## src/rtl/stack_arbiter.sv

```systemverilog
// Round-robin arbiter and sequencer sharing one hardware stack
// between the CPU datapath (port A) and the trap unit (port B).
module stack_arbiter #(
  parameter int W     = 10,
  parameter int DEPTH = 7,
  localparam int DW   = $clog2(DEPTH + 1)
) (
  input  logic          clk,
  input  logic          rst,
  input  logic          a_req,
  input  logic          a_op,
  input  logic [W-1:0]  a_wdata,
  output logic          a_ack,
  output logic          a_err,
  output logic [W-1:0]  a_rdata,
  input  logic          b_req,
  input  logic          b_op,
  input  logic [W-1:0]  b_wdata,
  output logic          b_ack,
  output logic          b_err,
  output logic [W-1:0]  b_rdata,
  output logic          stk_push,
  output logic          stk_pop,
  output logic [W-1:0]  stk_wdata,
  input  logic [W-1:0]  stk_rdata,
  output logic [DW-1:0] depth,
  output logic          full,
  output logic          empty,
  output logic          ovf,
  output logic          unf,
  input  logic          clr_err
);

  typedef enum logic [1:0] {
    IDLE,
    ISSUE,
    ACK
  } state_t;

  localparam logic [DW-1:0] DMAX = DW'(DEPTH);

  state_t        state;
  state_t        state_nxt;
  logic          gnt_b;
  logic          last_b;
  logic          op_q;
  logic          err_q;
  logic [W-1:0]  data_q;
  logic          any_req;
  logic          pick_b;
  logic          in_issue;
  logic          in_ack;
  logic          legal;
  logic          bad;

  assign any_req  = a_req | b_req;
  assign pick_b   = b_req & (~a_req | ~last_b);
  assign in_issue = (state == ISSUE);
  assign in_ack   = (state == ACK);
  assign legal    = op_q ? (depth != '0)
                         : (depth != DMAX);
  assign bad      = in_issue & ~legal;

  assign stk_push  = in_issue & ~op_q & legal;
  assign stk_pop   = in_issue & op_q & legal;
  assign stk_wdata = in_issue ? data_q : '0;

  assign a_ack = in_ack & ~gnt_b;
  assign b_ack = in_ack & gnt_b;
  assign a_err = a_ack & err_q;
  assign b_err = b_ack & err_q;

  assign full  = (depth == DMAX);
  assign empty = (depth == '0);

  // State register
  always_ff @(posedge clk or posedge rst) begin
    if (rst) state <= IDLE;
    else     state <= state_nxt;
  end

  // Next state: one cycle each in ISSUE and ACK
  always_comb begin
    state_nxt = state;
    unique case (state)
      IDLE:    if (any_req) state_nxt = ISSUE;
      ISSUE:   state_nxt = ACK;
      ACK:     state_nxt = IDLE;
      default: state_nxt = IDLE;
    endcase
  end

  // Grant and latch winner's op/data; last_b starts at B so A wins first tie
  always_ff @(posedge clk or posedge rst) begin
    if (rst) begin
      gnt_b  <= 1'b0;
      last_b <= 1'b1;
      op_q   <= 1'b0;
      data_q <= '0;
    end else if (state == IDLE && any_req) begin
      gnt_b  <= pick_b;
      last_b <= pick_b;
      op_q   <= pick_b ? b_op : a_op;
      data_q <= pick_b ? b_wdata : a_wdata;
    end
  end

  // Depth tracking and error flag, only touched in ISSUE
  always_ff @(posedge clk or posedge rst) begin
    if (rst) begin
      depth <= '0;
      err_q <= 1'b0;
    end else if (in_issue) begin
      err_q <= ~legal;
      if (stk_push)     depth <= depth + 1'b1;
      else if (stk_pop) depth <= depth - 1'b1;
    end
  end

  // Pop results land in the winner's register only
  always_ff @(posedge clk or posedge rst) begin
    if (rst) begin
      a_rdata <= '0;
      b_rdata <= '0;
    end else if (stk_pop) begin
      if (gnt_b) b_rdata <= stk_rdata;
      else       a_rdata <= stk_rdata;
    end
  end

  // Sticky flags; a new error beats a same-cycle clear
  always_ff @(posedge clk or posedge rst) begin
    if (rst) begin
      ovf <= 1'b0;
      unf <= 1'b0;
    end else begin
      if (clr_err) begin
        ovf <= 1'b0;
        unf <= 1'b0;
      end
      if (bad && !op_q) ovf <= 1'b1;
      if (bad && op_q)  unf <= 1'b1;
    end
  end

endmodule

```

## config.mk

```make
export PLATFORM = ihp-sg13g2
export DESIGN_NAME = stack_arbiter
export DESIGN_NICKNAME = d
export VERILOG_FILES = /design/src/rtl/stack_arbiter.sv
export SDC_FILE = /design/constraint.sdc
export NUM_CORES = 1
export LEC_CHECK = 0
export ABC_AREA = 1
export BUFFER_PORTS_ARGS = -buffer_cell sg13g2_buf_2
export CAP_MARGIN = 0
export CORE_ASPECT_RATIO = 0.7
export CORE_UTILIZATION = 49
export CTS_BUF_LIST = sg13g2_buf_4 sg13g2_buf_8 sg13g2_buf_16
export DETAILED_ROUTE_END_ITERATION = 12
export HOLD_SLACK_MARGIN = 0.05
export PLACE_DENSITY = 0.81
export SLEW_MARGIN = 20
export SYNTH_ARGS = -nofsm -noshare
export SYNTH_HDL_FRONTEND = slang
export SYNTH_SLANG_ARGS = --single-unit
```

## constraint.sdc

```tcl
create_clock -name clk -period 1.6 [get_ports clk]
set_input_delay 0.32 -clock clk [delete_from_list [all_inputs] [get_ports clk]]
set_output_delay 0.32 -clock clk [all_outputs]
set_load 0.005 [all_outputs]
```

==> results.tsv <==
stage	metric	value	unit
floorplan	tap cells	0	
clock_tree	CTS Hold Bufs	0	
critical_path	crit-path max cell delay	0.24	ns
place	GP Congestion	0.521	
finish	area grow syn2layout	27.1	%
clock_tree	CTS tree	built	
yosys	library cells used by synthesis	22	
routing	Post-Route WL	6.56	mm
finish	Antenna Cells	0	
sta	Final min period	1.40	ns
finish	multi-input logic area	1150	um2
min_path	WHS Path Cells	2	
routing	1st-pass router iterations	4	
yosys	synthesized netlist cell count	208	
place	I/O Buffers	79	
sta	number of max-fanout violations in the final report	0	
clock_tree	clk buf depth	2	
finish	Total Nets Final	343	
status	status	completed	
critical_path	crit start category	flip-flop	
yosys	synth top area cells	dfrbpq_1 (59%), nand2_1 (11%), o21ai_1 (7.2%)	
min_path	HP Class	input port to flip-flop	
sta	normalized max-slew margin	0.911	
sta	# setup viols final	0	
sta	Max Freq	714	MHz
routing	vias	1597	
clock_tree	Worst-Skew Late Latency	0.22	ns
yosys	post-synth top area share	0.592	
finish	ratio of cells with drive above 1 in the final layout	0.315	
clock_tree	Num CTS Buffers	9	
yosys	syn avg cell area	16.3	um2
critical_path	Worst path slowest cell	dfrbpq_1	
power	Max VDD drop	0.0170	V
routing	DRT iter0 DRCs	77	
grt	grt total ovfl	0	
sta	Final TNS setup	0	ns
grt	GR Util All Layers	0.0671	
clock_tree	CTS Root Cell	buf_4	
routing	vias per cell	5.14	
clock_tree	Post-CTS Resized	0	
floorplan	die area	14100	um2
floorplan	die width	134	um
clock_tree	clk sinks	41	
yosys	post-synth top area cell	dfrbpq_1	
finish	FF+latch area	2010	um2
critical_path	Req. time, crit path	1.28	ns
yosys	cell with the most instances after synthesis	nand2_1	
grt	pin count of the biggest net entering global routing	9	
critical_path	crit path DAT	1.08	ns
finish	Core Util, Final	0.641	
grt	first-pass GRT wire length	10.5	mm
critical_path	CP max FO	7	
critical_path	worst reg2reg path depth	7	
yosys	Seq cells post-synth	41	
routing	Residual DRC	0	
sta	measured slew at the worst slew-check pin	0.224	ns
yosys	YS warnings	1	
floorplan	Die H	105	um
power	leak pwr	177	nW
critical_path	cell-by-cell trace of the critical path	nor2b_2, o21ai_1, nand2_2, nor2_2, buf_2	
yosys	sequential fraction of the synthesis area	0.592	
yosys	Post-synth top cells	nand2_1 (52), dfrbpq_1 (41), o21ai_1 (27)	
sta	Final Skew	0.00290	ns
clock_tree	Worst-path clk slew	0.04	ns
clock_tree	H-tree depth	3	
sta	Final Hold Viols	0	
critical_path	CP Capture Type	primary output	
place	DP HPWL	5.42	mm
routing	WL/cell	21.1	um
yosys	Synth Net Count	245	
sta	Pins Over Slew Limit	0	
routing	antenna viol nets, final	0	
sta	RSZ-0062 raised after global routing	false	
floorplan	Core Box Area	6730	um2
floorplan	site row count	18	
power	Power Density	890	nW/um2
sta	Final Cycle Share	0.875	
floorplan	I/O pins	80	
run	max_cap viols	0	
critical_path	R2R setup slack	0.33	ns
critical_path	Crit Path Class	flip-flop to primary output	
floorplan	Initial Utilization	0.504	
grt	initial antenna violation count	0	
yosys	ys flop type	dfrbpq_1	
grt	vias in the first global route	1718	
finish	fillers	344	
clock_tree	Post-CTS Setup Bufs	0	
yosys	Netlist Area Pre-Place	3390	um2
-- worst paths after layout --
path	from	end
worst max-delay path	depth[0]	stk_pop
worst max register to register	depth[0]	b_rdata[8]
worst min-delay path	clr_err	ovf
min in group asynchronous	rst	a_rdata[3]
worst min register to register	a_rdata[9]	a_rdata[9]
max in group asynchronous	rst	data_q[4]
-- layout make-up --
type | instances | share of cell area
repair buffers | 95 | 0.194
clock inverters | 7 | 0.00884
flip-flops and latches | 41 | 0.466
multi-input cells | 133 | 0.268
inverters | 26 | 0.0328
clock buffers | 9 | 0.0303
-- layer usage --
layer	track usage	vias up	routed length, um
Metal1	-	887	-
Metal2	0.164	688	3570
Metal3	0.111	22	2890
Metal4	0	0	98
Metal5	0	-	0
-- placed cells by master, fill, tap and decap left out, types with 3 or more instances in the layout --
cell and n:
nor2_2 3, nor2b_1 14, nand3_1 10, nor2_1 5, buf_1 14, nand2_1 52
nand2_2 3, buf_4 9, o21ai_1 27, dfrbpq_1 41, buf_2 81, a21oi_1 3
inv_1 33, nor3_1 3
-- logic make-up after synthesis --
group	after synthesis	synth area share
AOI/OAI and AO/OA	34	0.0941
xor gates and xnor gates	3	0.0128
and+or+nand+nor	96	0.233
buffers and inverters	34	0.0674
DFF	41	0.592
-- registers in the layout, summed over array words and instances, names as in the netlist --
name     cells
a_rdata     10
b_rdata     10
data_q      10
depth        3
state        2
err_q        1
gnt_b        1
last_b       1
op_q         1
ovf          1
unf          1
-- critical path, delay by kind of cell, from the launching register on --
family / cells / cell delay (ns)
flip-flops: 1 / 0.24
AO/OA/AOI/OAI: 1 / 0.15
buffers and inverters: 1 / 0.11
AND/OR/NAND/NOR: 3 / 0.36
-- per-stage QoR --
stage / power (mW) / hold slack [ns] / setup WS (ns) / area, um2 / instances
after floorplan: 2.90 / 0.275 / 0.358 / 3390 / 208
after global placement: 3.39 / 0.278 / 0.377 / 4140 / 295
after detailed placement: 3.42 / 0.281 / 0.349 / 4140 / 295
after CTS: 3.88 / 0.233 / 0.185 / 4310 / 311
after global routing: 4.10 / 0.239 / 0.0777 / 4310 / 311
final: 3.84 / 0.246 / 0.200 / 4310 / 311
-- power by group --
group | switching, mW | internal, mW
registers | 0.188 | 2.06
logic | 0.569 | 0.563
clock network | 0.233 | 0.220
total | 0.990 | 2.85
No activity file was read; power rests on OpenSTA's default activity.
